**src/rtl/mem_bus_arbiter.sv**
```systemverilog
// mem_bus_arbiter: arbitrates Dcache, Icache and prefetcher requests onto a
// single memory command bus. Returned data tags are routed back to the
// requester that owns each tag. The request and return paths are purely
// combinational, so the arbiter adds no latency. The age counter keeps the
// prefetcher from being starved by the Icache.
module mem_bus_arbiter (
    input  logic        clk,
    input  logic        rst,
    input  logic [1:0]  d_cmd_i,
    input  logic [63:0] d_addr_i,
    input  logic [63:0] d_data_i,
    input  logic [1:0]  i_cmd_i,
    input  logic [63:0] i_addr_i,
    input  logic [1:0]  p_cmd_i,
    input  logic [63:0] p_addr_i,
    input  logic [3:0]  mem_response_i,
    input  logic [3:0]  mem_tag_i,
    output logic [1:0]  mem_cmd_o,
    output logic [63:0] mem_addr_o,
    output logic [63:0] mem_data_o,
    output logic [3:0]  d_response_o,
    output logic [3:0]  i_response_o,
    output logic [3:0]  p_response_o,
    output logic [3:0]  d_tag_o,
    output logic [3:0]  i_tag_o,
    output logic [3:0]  p_tag_o
);

    localparam logic [1:0] BUS_NONE = 2'd0;

    typedef enum logic {ST_IDLE, ST_LOCKED} state_t;
    typedef enum logic [1:0] {OWN_D = 2'd0, OWN_I = 2'd1, OWN_P = 2'd2} owner_t;

    state_t     state_q, state_d;
    owner_t     owner_q, owner_d;
    logic [2:0] age_q, age_d;

    // Owner table, one entry per nonzero memory tag.
    logic       tbl_valid_q [1:15];
    logic       tbl_valid_d [1:15];
    owner_t     tbl_owner_q [1:15];
    owner_t     tbl_owner_d [1:15];

    logic   d_pend, i_pend, p_pend;
    logic   grant_vld;
    owner_t grant_owner;
    logic   ack;
    logic   ret_hit;
    owner_t ret_owner;

    assign d_pend = (d_cmd_i != BUS_NONE);
    assign i_pend = (i_cmd_i != BUS_NONE);
    assign p_pend = (p_cmd_i != BUS_NONE);

    // Grant selection: the locked owner has exclusive use of the bus; otherwise
    // the fixed priority is D > I > P, and P moves ahead of I once it has aged.
    always_comb begin
        grant_vld   = 1'b0;
        grant_owner = OWN_D;
        if (!rst) begin
            if (state_q == ST_LOCKED) begin
                grant_owner = owner_q;
                case (owner_q)
                    OWN_D:   grant_vld = d_pend;
                    OWN_I:   grant_vld = i_pend;
                    OWN_P:   grant_vld = p_pend;
                    default: grant_vld = 1'b0;
                endcase
            end else if (d_pend) begin
                grant_vld   = 1'b1;
                grant_owner = OWN_D;
            end else if (p_pend && age_q == 3'd7) begin
                grant_vld   = 1'b1;
                grant_owner = OWN_P;
            end else if (i_pend) begin
                grant_vld   = 1'b1;
                grant_owner = OWN_I;
            end else if (p_pend) begin
                grant_vld   = 1'b1;
                grant_owner = OWN_P;
            end
        end
    end

    assign ack = grant_vld && (mem_response_i != 4'd0);

    // Forward the grantee's request to memory. Only the Dcache carries store data.
    always_comb begin
        mem_cmd_o  = BUS_NONE;
        mem_addr_o = 64'd0;
        mem_data_o = 64'd0;
        if (grant_vld) begin
            case (grant_owner)
                OWN_D: begin
                    mem_cmd_o  = d_cmd_i;
                    mem_addr_o = d_addr_i;
                    mem_data_o = d_data_i;
                end
                OWN_I: begin
                    mem_cmd_o  = i_cmd_i;
                    mem_addr_o = i_addr_i;
                end
                OWN_P: begin
                    mem_cmd_o  = p_cmd_i;
                    mem_addr_o = p_addr_i;
                end
                default: ;
            endcase
        end
    end

    // Route the memory ack to the grantee only.
    always_comb begin
        d_response_o = (ack && grant_owner == OWN_D) ? mem_response_i : 4'd0;
        i_response_o = (ack && grant_owner == OWN_I) ? mem_response_i : 4'd0;
        p_response_o = (ack && grant_owner == OWN_P) ? mem_response_i : 4'd0;
    end

    // Look up the owner of the returning tag; tags without a valid entry are dropped.
    always_comb begin
        ret_hit   = 1'b0;
        ret_owner = OWN_D;
        for (int k = 1; k < 16; k++) begin
            if (!rst && mem_tag_i == 4'(k) && tbl_valid_q[k]) begin
                ret_hit   = 1'b1;
                ret_owner = tbl_owner_q[k];
            end
        end
    end

    // Route the returned tag to its owner.
    always_comb begin
        d_tag_o = (ret_hit && ret_owner == OWN_D) ? mem_tag_i : 4'd0;
        i_tag_o = (ret_hit && ret_owner == OWN_I) ? mem_tag_i : 4'd0;
        p_tag_o = (ret_hit && ret_owner == OWN_P) ? mem_tag_i : 4'd0;
    end

    // Owner table update. A return invalidates its entry first; a new ack is
    // applied afterwards, so it wins when both name the same tag.
    always_comb begin
        tbl_valid_d = tbl_valid_q;
        tbl_owner_d = tbl_owner_q;
        for (int k = 1; k < 16; k++) begin
            if (ret_hit && mem_tag_i == 4'(k)) begin
                tbl_valid_d[k] = 1'b0;
            end
            if (ack && mem_response_i == 4'(k)) begin
                tbl_valid_d[k] = 1'b1;
                tbl_owner_d[k] = grant_owner;
            end
        end
    end

    // Next state for the lock FSM and the prefetch age counter.
    always_comb begin
        state_d = state_q;
        owner_d = owner_q;
        age_d   = age_q;
        if (grant_vld) begin
            if (ack) begin
                state_d = ST_IDLE;
            end else begin
                state_d = ST_LOCKED;
                owner_d = grant_owner;
            end
        end else begin
            // Either nothing is pending, or the locked owner has withdrawn.
            state_d = ST_IDLE;
        end

        if (!p_pend) begin
            age_d = 3'd0;
        end else if (ack && grant_owner == OWN_P) begin
            age_d = 3'd0;
        end else if (!(grant_vld && grant_owner == OWN_P) && age_q != 3'd7) begin
            age_d = age_q + 3'd1;
        end
    end

    // State registers; reset overrides every other update.
    always_ff @(posedge clk) begin
        if (rst) begin
            state_q <= ST_IDLE;
            owner_q <= OWN_D;
            age_q   <= 3'd0;
        end else begin
            state_q <= state_d;
            owner_q <= owner_d;
            age_q   <= age_d;
        end
    end

    // Owner table registers; reset discards every outstanding tag.
    always_ff @(posedge clk) begin
        if (rst) begin
            for (int k = 1; k < 16; k++) begin
                tbl_valid_q[k] <= 1'b0;
                tbl_owner_q[k] <= OWN_D;
            end
        end else begin
            tbl_valid_q <= tbl_valid_d;
            tbl_owner_q <= tbl_owner_d;
        end
    end

endmodule

```
**config.mk**
```make
export PLATFORM = asap7
export DESIGN_NAME = mem_bus_arbiter
export DESIGN_NICKNAME = d
export VERILOG_FILES = /design/src/rtl/mem_bus_arbiter.sv
export SDC_FILE = /design/constraint.sdc
export NUM_CORES = 1
export LEC_CHECK = 0
export ABC_AREA = 1
export BUFFER_PORTS_ARGS = -buffer_cell BUFx2_ASAP7_75t_R
export CORE_UTILIZATION = 45
export CORNER = TC
export DETAILED_ROUTE_END_ITERATION = 10
export MAX_ROUTING_LAYER = M5
export PLACE_DENSITY = 0.9
export SKIP_CTS_REPAIR_TIMING = 1
export SLEW_MARGIN = 5
export SYNTH_ARGS = -nofsm -noshare
export SYNTH_HDL_FRONTEND = slang
export SYNTH_SLANG_ARGS = --single-unit
```
**constraint.sdc**
```tcl
# times in ps, capacitances in fF
create_clock -name clk -period 452 [get_ports clk]
set_input_delay 90.4 -clock clk [delete_from_list [all_inputs] [get_ports clk]]
set_output_delay 90.4 -clock clk [all_outputs]
set_load 1 [all_outputs]
```
==> qor.txt, run 1 <==
Measured slew at the worst slew-check pin -> 151 ps
Worst slew margin -> 52.7%
GPL Wtd Cong -> 0.750
RSZ-0062 raised after global routing -> true
Hold WS -> 52.2 ps
Final Setup Violations -> 142
Switching share of power -> 36.2%
Fin nets -> 1446
Tot Pwr -> 0.468 mW
Lkg Pwr -> 120 nW
Mapped Cells -> 720
H-tree depth -> 2
Startpoint class of the critical path -> flip-flop
Seq/Total Area, Yosys -> 18.2%
Fmax achieved -> 2040 MHz
VDD IR max -> 2.09 mV
Setup slack after layout -> -37.6 ps
Post-Syn Nets -> 992
WS Path Type -> flip-flop to output port
Area Overhead vs Synth -> 53.2%
Worst Path Arrival -> 399 ps
Tcrit/Tclk final -> 108%
Antenna-violating nets left -> 0
Yosys warns -> 1
N_diodes -> 0
Worst R2R Start -> state_q
Critical path's most frequent cell -> NOR2x1
Max-Cap Viols -> 0
CTS tree -> built
Site Rows -> 49
Comb power frac -> 52.8%
Tmin final -> 490 ps
CTS Buf Count -> 5
GR Util All Layers -> 20.6%
Status -> finished, violations left
Core footprint -> 177 um2
Total net switching power -> 0.169 mW
Min-delay src -> age_q[2]
CP max-delay cell -> DFFHQNx1
Final Max Tran Viols -> 0
Via-to-Cell Ratio -> 7.29
Sequential share of power -> 30.3%
Max clock buf depth -> 2
Final Hold Viols -> 0
Port Buf Inserts -> 425
IO Pins -> 426
Clock sinks -> 51
CP Capture Type -> output port
Worst endpoint required time -> 362 ps
HPWL Detailed -> 2830 um
Internal power -> 0.298 mW
Final Core Density -> 70.5%
Hold-critical path endpoint -> age_q[2]
Max FO, Critical Path -> 27
Fraction of final layout cells sized beyond drive strength 1 -> 49.3%
Worst reg2reg path endpoint -> tbl_owner_q[4]
Routed len/inst -> 2.74 um
Hold Path Class -> flip-flop to flip-flop
Post-Place Cells -> 1237
R2r setup slk -> 85 ps
Netlist cell types -> 26
Vias -> 9281
Flops & latches, synth -> 51
Hold Path Cell Cnt -> 1
Die width -> 15.5 um
R2R depth -> 11
Filler cells -> 769
Final clock skew -> 4.67 ps
Pin count of the biggest net entering global routing -> 70
Final cell count without fillers -> 1273
Full die area -> 239 um2
Clock Power Share -> 16.8%
Max incr delay on CP -> 66 ps
Power per Cell Area -> 3740 nW/um2
Total gr overflow -> 0
Post-Syn Area per Cell -> 0.113 um2
DRC marker count from the first detailed-route iteration -> 240
Post-Syn Area -> 81.6 um2
Drt total wl -> 3490 um
Root buffer cell -> BUFx4
Failing checks -> negative setup slack
Initial Utilization -> 46.0%
DRC -> 0
Vias in the first global route -> 8484
Worst-Skew Late Latency -> 60 ps
Die Span Y -> 15.5 um
TritonRoute pass-1 iters -> 4
Clock slew at reported path FFs -> 31 ps
Global-route wire length before repair -> 4740 um
Cell chain of the critical path -> NOR2x1 -> NAND2x1 -> NOR2x1 -> OA21x2 -> NOR2x2 -> NOR2x1 -> BUFx6f -> BUFx6f -> AND3x4 -> BUFx2
-- area by class of cell --
cell class / count / area, um2 / area share (%)
Sequential cell: 51 / 14.9 / 11.9
Clock inverter: 1 / 0.0729 / 0.0583
Tap cell: 98 / 2.86 / 2.29
Multi-Input combinational cell: 567 / 61.3 / 49.1
Clock buffer: 7 / 0.831 / 0.665
Inverter: 45 / 2.16 / 1.73
Timing Repair Buffer: 504 / 42.8 / 34.3
-- how the worst max path moves through the flow --
stage / slack (ps) / cells past startpoint / from / end
global placement: -11 / 9 / rst / d_response_o[2]
detailed placement: -15 / 9 / rst / d_response_o[2]
CTS: -37 / 12 / age_q[0] / mem_addr_o[53]
floorplan: 21 / 11 / mem_tag_i[3] / i_tag_o[0]
finish: -38 / 10 / age_q[1] / mem_data_o[0]
global route: -44 / 10 / age_q[1] / mem_data_o[0]
-- state kept, by name (all words and copies together) (netlist names) --
| register | cells |
|---|---|
| tbl_valid_q | 15 |
| owner_q | 2 |
| tbl_owner_q | 30 |
| state_q | 1 |
| age_q | 3 |
-- stage by stage --
stage / TNS (ps) / cell area, um2 / setup WS [ps]
floorplan: 0 / 81.6 / 21.0
global placement: -126 / 117 / -11.4
detailed placement: -292 / 117 / -14.8
CTS: -2082 / 118 / -36.9
global route: -3897 / 125 / -43.6
finish: -2980 / 125 / -37.6
-- metal layers --
layer | routed length (um) | vias up | GRT usage [%]
M1 | - | 3372 | -
M6 | 0 | 0 | -
M3 | 1560 | 984 | 29.0
M5 | 365 | 0 | 9.30
M7 | 0 | - | -
M4 | 590 | 315 | 9.65
M2 | 969 | 4610 | 30.4
-- power groups by stage --
stage                     logic, mW  registers, mW  clock network (mW)
after floorplan               0.118          0.147                   0
after global placement        0.223          0.148                   0
after detailed placement      0.225          0.148                   0
after CTS                     0.226          0.142              0.0787
after global routing          0.255          0.142              0.0816
final                         0.247          0.142              0.0787
-- logic make-up (layout without fill, tap and decap cells) --
family / after synthesis / in the layout / share of synthesized area (%)
xor+xnor: 1 / 1 / 0.197
simple gates: 346 / 346 / 40.7
buf+inv: 102 / 557 / 7.88
flops: 51 / 51 / 18.2
compound gates: 220 / 220 / 33.0
-- placed cells by master, fill, tap and decap left out, types with 6 or more instances in the layout --
master    netlist  routed
NOR3x1         15      14
BUFx3           8      82
OA21x2          6       6
AOI22x1        66      66
INVx1          40      37
NOR2x1         76      72
NAND2x1       114     106
BUFx2          47     382
BUFx12f         0      11
NAND2x2         2      10
AO21x1         22      22
AOI21x1        93      93
NOR2x2          3       7
NAND3x1        18      18
BUFx6f          0      23
AND2x2         31      31
AND3x1         81      79
DFFHQNx1       51      51
OAI21x1        32      32
-- worst max-delay path: cells and delay by family (launching register included) --
family	cells	cell delay [ps]
compound gates	1	30
buf+inv	3	80
flops	1	66
simple gates	6	150
-- cells in the mapped netlist, drive strengths merged --
cell	n	area share (%)
NAND3	19	3.9
AOI22	66	12
OR3	3	0.32
NAND2	116	13
OA21	6	0.75
XOR2	1	0.20
OR4	1	0.13
AO21	22	2.4
AOI21	93	13
DFFHQN	51	18
AOI211	1	0.21
NOR2	79	8.7
NOR3	15	2.9
INV	45	2.5
OAI21	32	4.6
AND3	81	8.7
AND2	31	3.3
BUF	57	5.3
AND4	1	0.13
(Power assumes the default switching activity.)
==> run 2: changes to the inputs <==
==> constraint.sdc (replaced) <==
# times in ps, capacitances in fF
create_clock -name clk -period 452 [get_ports clk]
set_input_delay 90.4 -clock clk [delete_from_list [all_inputs] [get_ports clk]]
set_output_delay 90.4 -clock clk [all_outputs]
set_load 5 [all_outputs]
==> run 2 against run 1 <==
  * The run still ends with negative setup slack unresolved
  * Clock-buffer cell count shrank 1
  * Combinational power grew 24%
  * Final area is 0.68% higher
  * Critical path type unchanged
  * Largest power group unchanged
==> qor.txt, run 2 (synthesis gave the netlist of run 1 again) <==
CP max-delay cell -> DFFHQNx1 (unchanged)
Hold WS -> 53.0 ps (was 52.2 ps)
TritonRoute pass-1 iters -> 4 (unchanged)
Multi-input logic area -> 61.5 um2 (was 61.3 um2)
Clock sinks -> 51 (unchanged)
Commonest non-fill, non-tap cells in the layout -> 319 x BUFx2, 149 x BUFx3, 111 x NAND2x1, 93 x AOI21x1, 80 x AND3x1 (was 382 x BUFx2, 106 x NAND2x1, 93 x AOI21x1, 82 x BUFx3, 79 x AND3x1)
Global-route wire length before repair -> 4830 um (was 4740 um)
Clock Power Share -> 12.2% (was 16.8%)
Setup slack after layout -> -36.2 ps (was -37.6 ps)
Full die area -> 239 um2 (unchanged)
Total net switching power -> 0.219 mW (was 0.169 mW)
VDD IR max -> 1.41 mV (was 2.09 mV)
Seq. cell area -> 14.9 um2 (unchanged)
Worst Path Arrival -> 398 ps (was 399 ps)
Worst-Skew Late Latency -> 59 ps (was 60 ps)
Wl on M2 -> 982 um (was 969 um)
Site Rows -> 49 (unchanged)
GPL Wtd Cong -> 0.771 (was 0.750)
Total gr overflow -> 0 (unchanged)
Final Hold Viols -> 0 (unchanged)
Root buffer cell -> BUFx4 (unchanged)
Lkg Pwr -> 122 nW (was 120 nW)
CP top delay family -> buffers and inverters (was simple AND/OR/NAND/NOR gates)
Die width -> 15.5 um (unchanged)
HPWL Detailed -> 2880 um (was 2830 um)
Final Setup Violations -> 142 (unchanged)
Measured slew at the worst slew-check pin -> 156 ps (was 151 ps)
Worst endpoint required time -> 362 ps (about the same)
Power per Cell Area -> 4060 nW/um2 (was 3740 nW/um2)
Worst slew margin -> 51.2% (was 52.7%)
Max FO, Critical Path -> 48 (was 27)
Commonest non-fill, non-tap cell in the layout -> BUFx2 (unchanged)
H-tree depth -> 2 (unchanged)
CTS Buf Count -> 5 (unchanged)
Hold Path Class -> flip-flop to flip-flop (unchanged)
RSZ-0062 raised after global routing -> true (unchanged)
Failing checks -> negative setup slack (unchanged)
Fmax achieved -> 2050 MHz (was 2040 MHz)
IO Pins -> 426 (unchanged)
DRC marker count from the first detailed-route iteration -> 235 (was 240)
Tmin final -> 488 ps (was 490 ps)
CP Buf/Inv Count -> 4 (was 3)
Dpl ws -> -23.6 ps (was -14.8 ps)
Max incr delay on CP -> 64 ps (was 66 ps)
Tcrit/Tclk final -> 108% (about the same)
Port Buf Inserts -> 425 (unchanged)
Most flops, register -> tbl_owner_q (unchanged)
Vias -> 9460 (was 9281)
Drt total wl -> 3520 um (was 3490 um)
Area Overhead vs Synth -> 54.2% (was 53.2%)
Fraction of final layout cells sized beyond drive strength 1 -> 49.2% (was 49.3%)
Comb power frac -> 60.0% (was 52.8%)
GR Util All Layers -> 20.9% (was 20.6%)
Core footprint -> 177 um2 (unchanged)
Startpoint class of the critical path -> flip-flop (unchanged)
Max-Cap Viols -> 0 (unchanged)
Filler cells -> 775 (was 769)
Sequential share of power -> 27.8% (was 30.3%)
Max clock buf depth -> 2 (unchanged)
Via-to-Cell Ratio -> 7.40 (was 7.29)
M3 wire len -> 1590 um (was 1560 um)
Antenna-violating nets left -> 0 (unchanged)
Internal power -> 0.292 mW (was 0.298 mW)
Cell chain of the critical path -> INVx1 -> AO21x1 -> OR3x1 -> NAND2x2 -> INVx3 -> BUFx10 -> AOI21x1 -> BUFx2 (was NOR2x1 -> NAND2x1 -> NOR2x1 -> OA21x2 -> NOR2x2 -> NOR2x1 -> BUFx6f -> BUFx6f -> AND3x4 -> BUFx2)
CP Capture Type -> output port (unchanged)
Switching share of power -> 42.8% (was 36.2%)
Tot Pwr -> 0.511 mW (was 0.468 mW)
Routed len/inst -> 2.75 um (was 2.74 um)
CTS tree -> built (unchanged)
Fin nets -> 1454 (was 1446)
Max FFs per register -> 30 (unchanged)
Initial Utilization -> 46.0% (unchanged)
DRC -> 0 (unchanged)
Vias in the first global route -> 8601 (was 8484)
WS Path Type -> flip-flop to output port (unchanged)
Setup TNS -> -3193 ps (was -2980 ps)
Final clock skew -> 4.66 ps (was 4.67 ps)
Pin count of the biggest net entering global routing -> 68 (was 70)
N_diodes -> 0 (unchanged)
Status -> finished, violations left (unchanged)
Final Core Density -> 71.0% (was 70.5%)
Clock slew at reported path FFs -> 28 ps (was 31 ps)
Biggest regs -> tbl_owner_q: 30 flops, tbl_valid_q: 15 flops, age_q: 3 flops (unchanged)
M4 wire length -> 598 um (was 590 um)
Die Span Y -> 15.5 um (unchanged)
Final Max Tran Viols -> 0 (unchanged)
[run 2: power groups by stage]
| stage | sequential (mW) | clock, mW | combinational (mW) |
|---|---|---|---|
| final | 0.142 | 0.0624 | 0.307 |
| after global routing | 0.142 | 0.0657 | 0.314 |
| after CTS | 0.142 | 0.0622 | 0.281 |
| after detailed placement | 0.148 | 0 | 0.280 |
| after global placement | 0.148 | 0 | 0.279 |
| after floorplan | 0.147 | 0 | 0.172 |
[run 2: layout make-up]
| cell class | count | share of cell area, % |
|---|---|---|
| inverters | 45 | 1.69 |
| flip-flops and latches | 51 | 11.8 |
| repair buffers | 511 | 34.9 |
| clock buffers | 6 | 0.464 |
| multi-input cells | 568 | 48.9 |
| well taps | 98 | 2.27 |
[run 2: worst paths after layout]
kind	start	end	slack, ps	depth (start not counted)
setup / recovery	state_q	mem_addr_o[15]	-36	8
hold / removal	age_q[2]	age_q[2]	53	1
setup reg to reg	state_q	tbl_owner_q[8]	83	10
hold reg to reg	age_q[2]	age_q[2]	53	1
[run 2: through the flow]
stage,instances,instance area (um2)
after floorplan,720,81.6
after global placement,1246,118
after detailed placement,1246,118
after CTS,1252,119
after global routing,1279,126
final,1279,126
[run 2: worst register-to-register path: stages, from the launching register on]
cell      delay (ps)
DFFHQNx1          64
INVx1             21
AO21x1            31
OR3x1             39
NAND2x2           29
BUFx24            36
NAND2x1           30
NOR2x1            30
NAND2x1           32
AND2x2            32
NOR2x1            11
[run 2: metal layers]
| layer | vias to the layer above | GRT usage (%) | part of all wire [%] |
|---|---|---|---|
| M5 | 0 | 8.69 | 9.8 |
| M1 | 3384 | - | - |
| M3 | 1035 | 30.2 | 45 |
| M6 | 0 | - | 0 |
| M2 | 4700 | 30.5 | 28 |
| M4 | 341 | 10.1 | 17 |
| M7 | - | - | 0 |
==> run 3: changes to the inputs <==
--- a/config.mk
+++ b/config.mk
@@ -9,7 +9,9 @@
 export BUFFER_PORTS_ARGS = -buffer_cell BUFx2_ASAP7_75t_R
 export CORE_UTILIZATION = 45
 export CORNER = TC
+export CTS_BUF_LIST = BUFx8_ASAP7_75t_R BUFx16f_ASAP7_75t_R
 export DETAILED_ROUTE_END_ITERATION = 10
+export HOLD_SLACK_MARGIN = 2.0
 export MAX_ROUTING_LAYER = M5
 export PLACE_DENSITY = 0.9
 export SKIP_CTS_REPAIR_TIMING = 1
==> run 3 against run 2 <==
  * The flow still finishes with violations (negative setup slack)
  * Core utilization increased by 0.72 points
  * Largest power group unchanged
  * Via count increased by 2.3%
  * Combinational power barely moved
  * Highest routed layer unchanged
  * Clock-buffer cell count down 1
  * Sequential cell count stayed put
==> qor.txt, run 3 (synthesis gave the netlist of run 1 again) <==
Global-route wire length before repair -> 4850 um (was 4830 um)
Design Area, Final -> 127 um2 (was 126 um2)
CP Capture Type -> output port (unchanged)
Sequential share of power -> 26.8% (was 27.8%)
Multi-input logic area -> 61.6 um2 (was 61.5 um2)
Lkg Pwr -> 124 nW (was 122 nW)
Routed len/inst -> 2.85 um (was 2.75 um)
Tot Pwr -> 0.533 mW (was 0.511 mW)
Commonest non-fill, non-tap cells in the layout -> 334 x BUFx2, 133 x BUFx3, 110 x NAND2x1, 93 x AOI21x1, 80 x AND3x1 (was 319 x BUFx2, 149 x BUFx3, 111 x NAND2x1, 93 x AOI21x1, 80 x AND3x1)
GR Util All Layers -> 21.0% (was 20.9%)
Clock sinks -> 51 (unchanged)
HPWL Detailed -> 2880 um (unchanged)
Internal power -> 0.310 mW (was 0.292 mW)
Final Hold Viols -> 0 (unchanged)
Site Rows -> 49 (unchanged)
Startpoint class of the critical path -> flip-flop (unchanged)
Post-Place Cells -> 1246 (unchanged)
Full die area -> 239 um2 (unchanged)
H-tree depth -> 2 (unchanged)
DRC -> 0 (unchanged)
RSZ-0062 raised after global routing -> true (unchanged)
Total net switching power -> 0.222 mW (was 0.219 mW)
Max FFs per register -> 30 (unchanged)
Drt total wl -> 3660 um (was 3520 um)
Setup slack after layout -> -27.0 ps (was -36.2 ps)
Worst endpoint required time -> 362 ps (about the same)
Worst Path Arrival -> 389 ps (was 398 ps)
Pin count of the biggest net entering global routing -> 68 (unchanged)
TritonRoute pass-1 iters -> 4 (unchanged)
Vias -> 9676 (was 9460)
Clock Power Share -> 15.1% (was 12.2%)
Root buffer cell -> BUFx8 (was BUFx4)
Most flops, register -> tbl_owner_q (unchanged)
Die Span Y -> 15.5 um (unchanged)
Max FO, Critical Path -> 7 (was 48)
Final clock skew -> 3.60 ps (was 4.66 ps)
Failing checks -> negative setup slack (unchanged)
Max clock buf depth -> 2 (unchanged)
CTS Buf Count -> 5 (unchanged)
Placed inst area -> 118 um2 (unchanged)
CP max-delay cell -> DFFHQNx1 (unchanged)
Max-Cap Viols -> 0 (unchanged)
Biggest regs -> tbl_owner_q: 30 flops, tbl_valid_q: 15 flops, age_q: 3 flops (unchanged)
Max incr delay on CP -> 64 ps (about the same)
Switching share of power -> 41.7% (was 42.8%)
Filler cells -> 789 (was 775)
Die width -> 15.5 um (unchanged)
WS Path Type -> flip-flop to output port (unchanged)
Final Max Tran Viols -> 0 (unchanged)
Commonest non-fill, non-tap cell in the layout -> BUFx2 (unchanged)
Hold WS -> 53.6 ps (was 53.0 ps)
Status -> finished, violations left (unchanged)
Tmin final -> 479 ps (was 488 ps)
Comb power frac -> 58.1% (was 60.0%)
CTS tree -> built (unchanged)
Measured slew at the worst slew-check pin -> 157 ps (was 156 ps)
Worst slew margin -> 50.9% (was 51.2%)
Tcrit/Tclk final -> 106% (was 108%)
Clock slew at reported path FFs -> 19 ps (was 28 ps)
N_diodes -> 0 (unchanged)
Area Overhead vs Synth -> 55.8% (was 54.2%)
Via-to-Cell Ratio -> 7.54 (was 7.40)
GPL Wtd Cong -> 0.771 (unchanged)
Vias in the first global route -> 8614 (was 8601)
Initial Utilization -> 46.0% (unchanged)
CP Buf/Inv Count -> 4 (unchanged)
Power per Cell Area -> 4190 nW/um2 (was 4060 nW/um2)
Fmax achieved -> 2090 MHz (was 2050 MHz)
Port Buf Inserts -> 425 (unchanged)
DRC marker count from the first detailed-route iteration -> 243 (was 235)
Core footprint -> 177 um2 (unchanged)
Hold Path Class -> flip-flop to flip-flop (unchanged)
Antenna-violating nets left -> 0 (unchanged)
Seq. cell area -> 14.9 um2 (unchanged)
Worst-Skew Late Latency -> 50 ps (was 59 ps)
Fin nets -> 1459 (was 1454)
VDD IR max -> 1.65 mV (was 1.41 mV)
Final Setup Violations -> 138 (was 142)
Cell chain of the critical path -> NOR2x1 -> NAND2x1 -> AO21x1 -> AOI21x1 -> INVx2 -> NOR2x2 -> BUFx6f -> BUFx6f -> AOI22x1 -> AOI21x1 -> BUFx3 (was INVx1 -> AO21x1 -> OR3x1 -> NAND2x2 -> INVx3 -> BUFx10 -> AOI21x1 -> BUFx2)
Fraction of final layout cells sized beyond drive strength 1 -> 49.4% (was 49.2%)
Final cell count without fillers -> 1284 (was 1279)
CP top delay family -> buffers and inverters (unchanged)
Total gr overflow -> 0 (unchanged)
IO Pins -> 426 (unchanged)
## run 3: worst paths after layout
check	depth (start not counted)	endpoint	from	slack [ps]
setup / recovery	11	mem_addr_o[29]	age_q[1]	-27
hold / removal	1	tbl_owner_q[24]	tbl_owner_q[24]	54
hold reg to reg	1	tbl_owner_q[24]	tbl_owner_q[24]	54
setup reg to reg	11	tbl_owner_q[8]	state_q	70
## run 3: power groups by stage
stage                     clock, mW  sequential, mW  combinational (mW)
final                        0.0805           0.143               0.309
after global routing         0.0831           0.143               0.316
after CTS                    0.0796           0.143               0.281
after detailed placement          0           0.148               0.280
after global placement            0           0.148               0.279
after floorplan                   0           0.147               0.172
## run 3: area by class of cell
| class | instances | area share (%) |
|---|---|---|
| inverters | 45 | 1.69 |
| clock inverters | 1 | 0.0344 |
| clock buffers | 5 | 0.688 |
| multi-input cells | 568 | 48.5 |
| well taps | 98 | 2.25 |
| repair buffers | 516 | 35.2 |
| flip-flops and latches | 51 | 11.7 |
## run 3: through the flow
step                      setup slack [ps]  TNS [ps]  util, %
final                                -27.0     -2308     71.7
after global routing                 -32.5     -3050     71.7
after CTS                            -34.1     -2063     67.1
after detailed placement             -23.6      -552     66.6
after global placement               -21.9      -280     66.6
after floorplan                       5.59         0        -
## run 3: routing by layer
layer  share of wire [%]  global-route usage, %  vias up  wire [um]
M1                     -                      -     3395          -
M2                    28                   30.6     4821       1010
M3                    45                   30.4     1100       1650
M4                    17                   10.1      360        622
M5                    10                   8.64        0        375
M6                     0                      -        0          0
M7                     0                      -        -          0
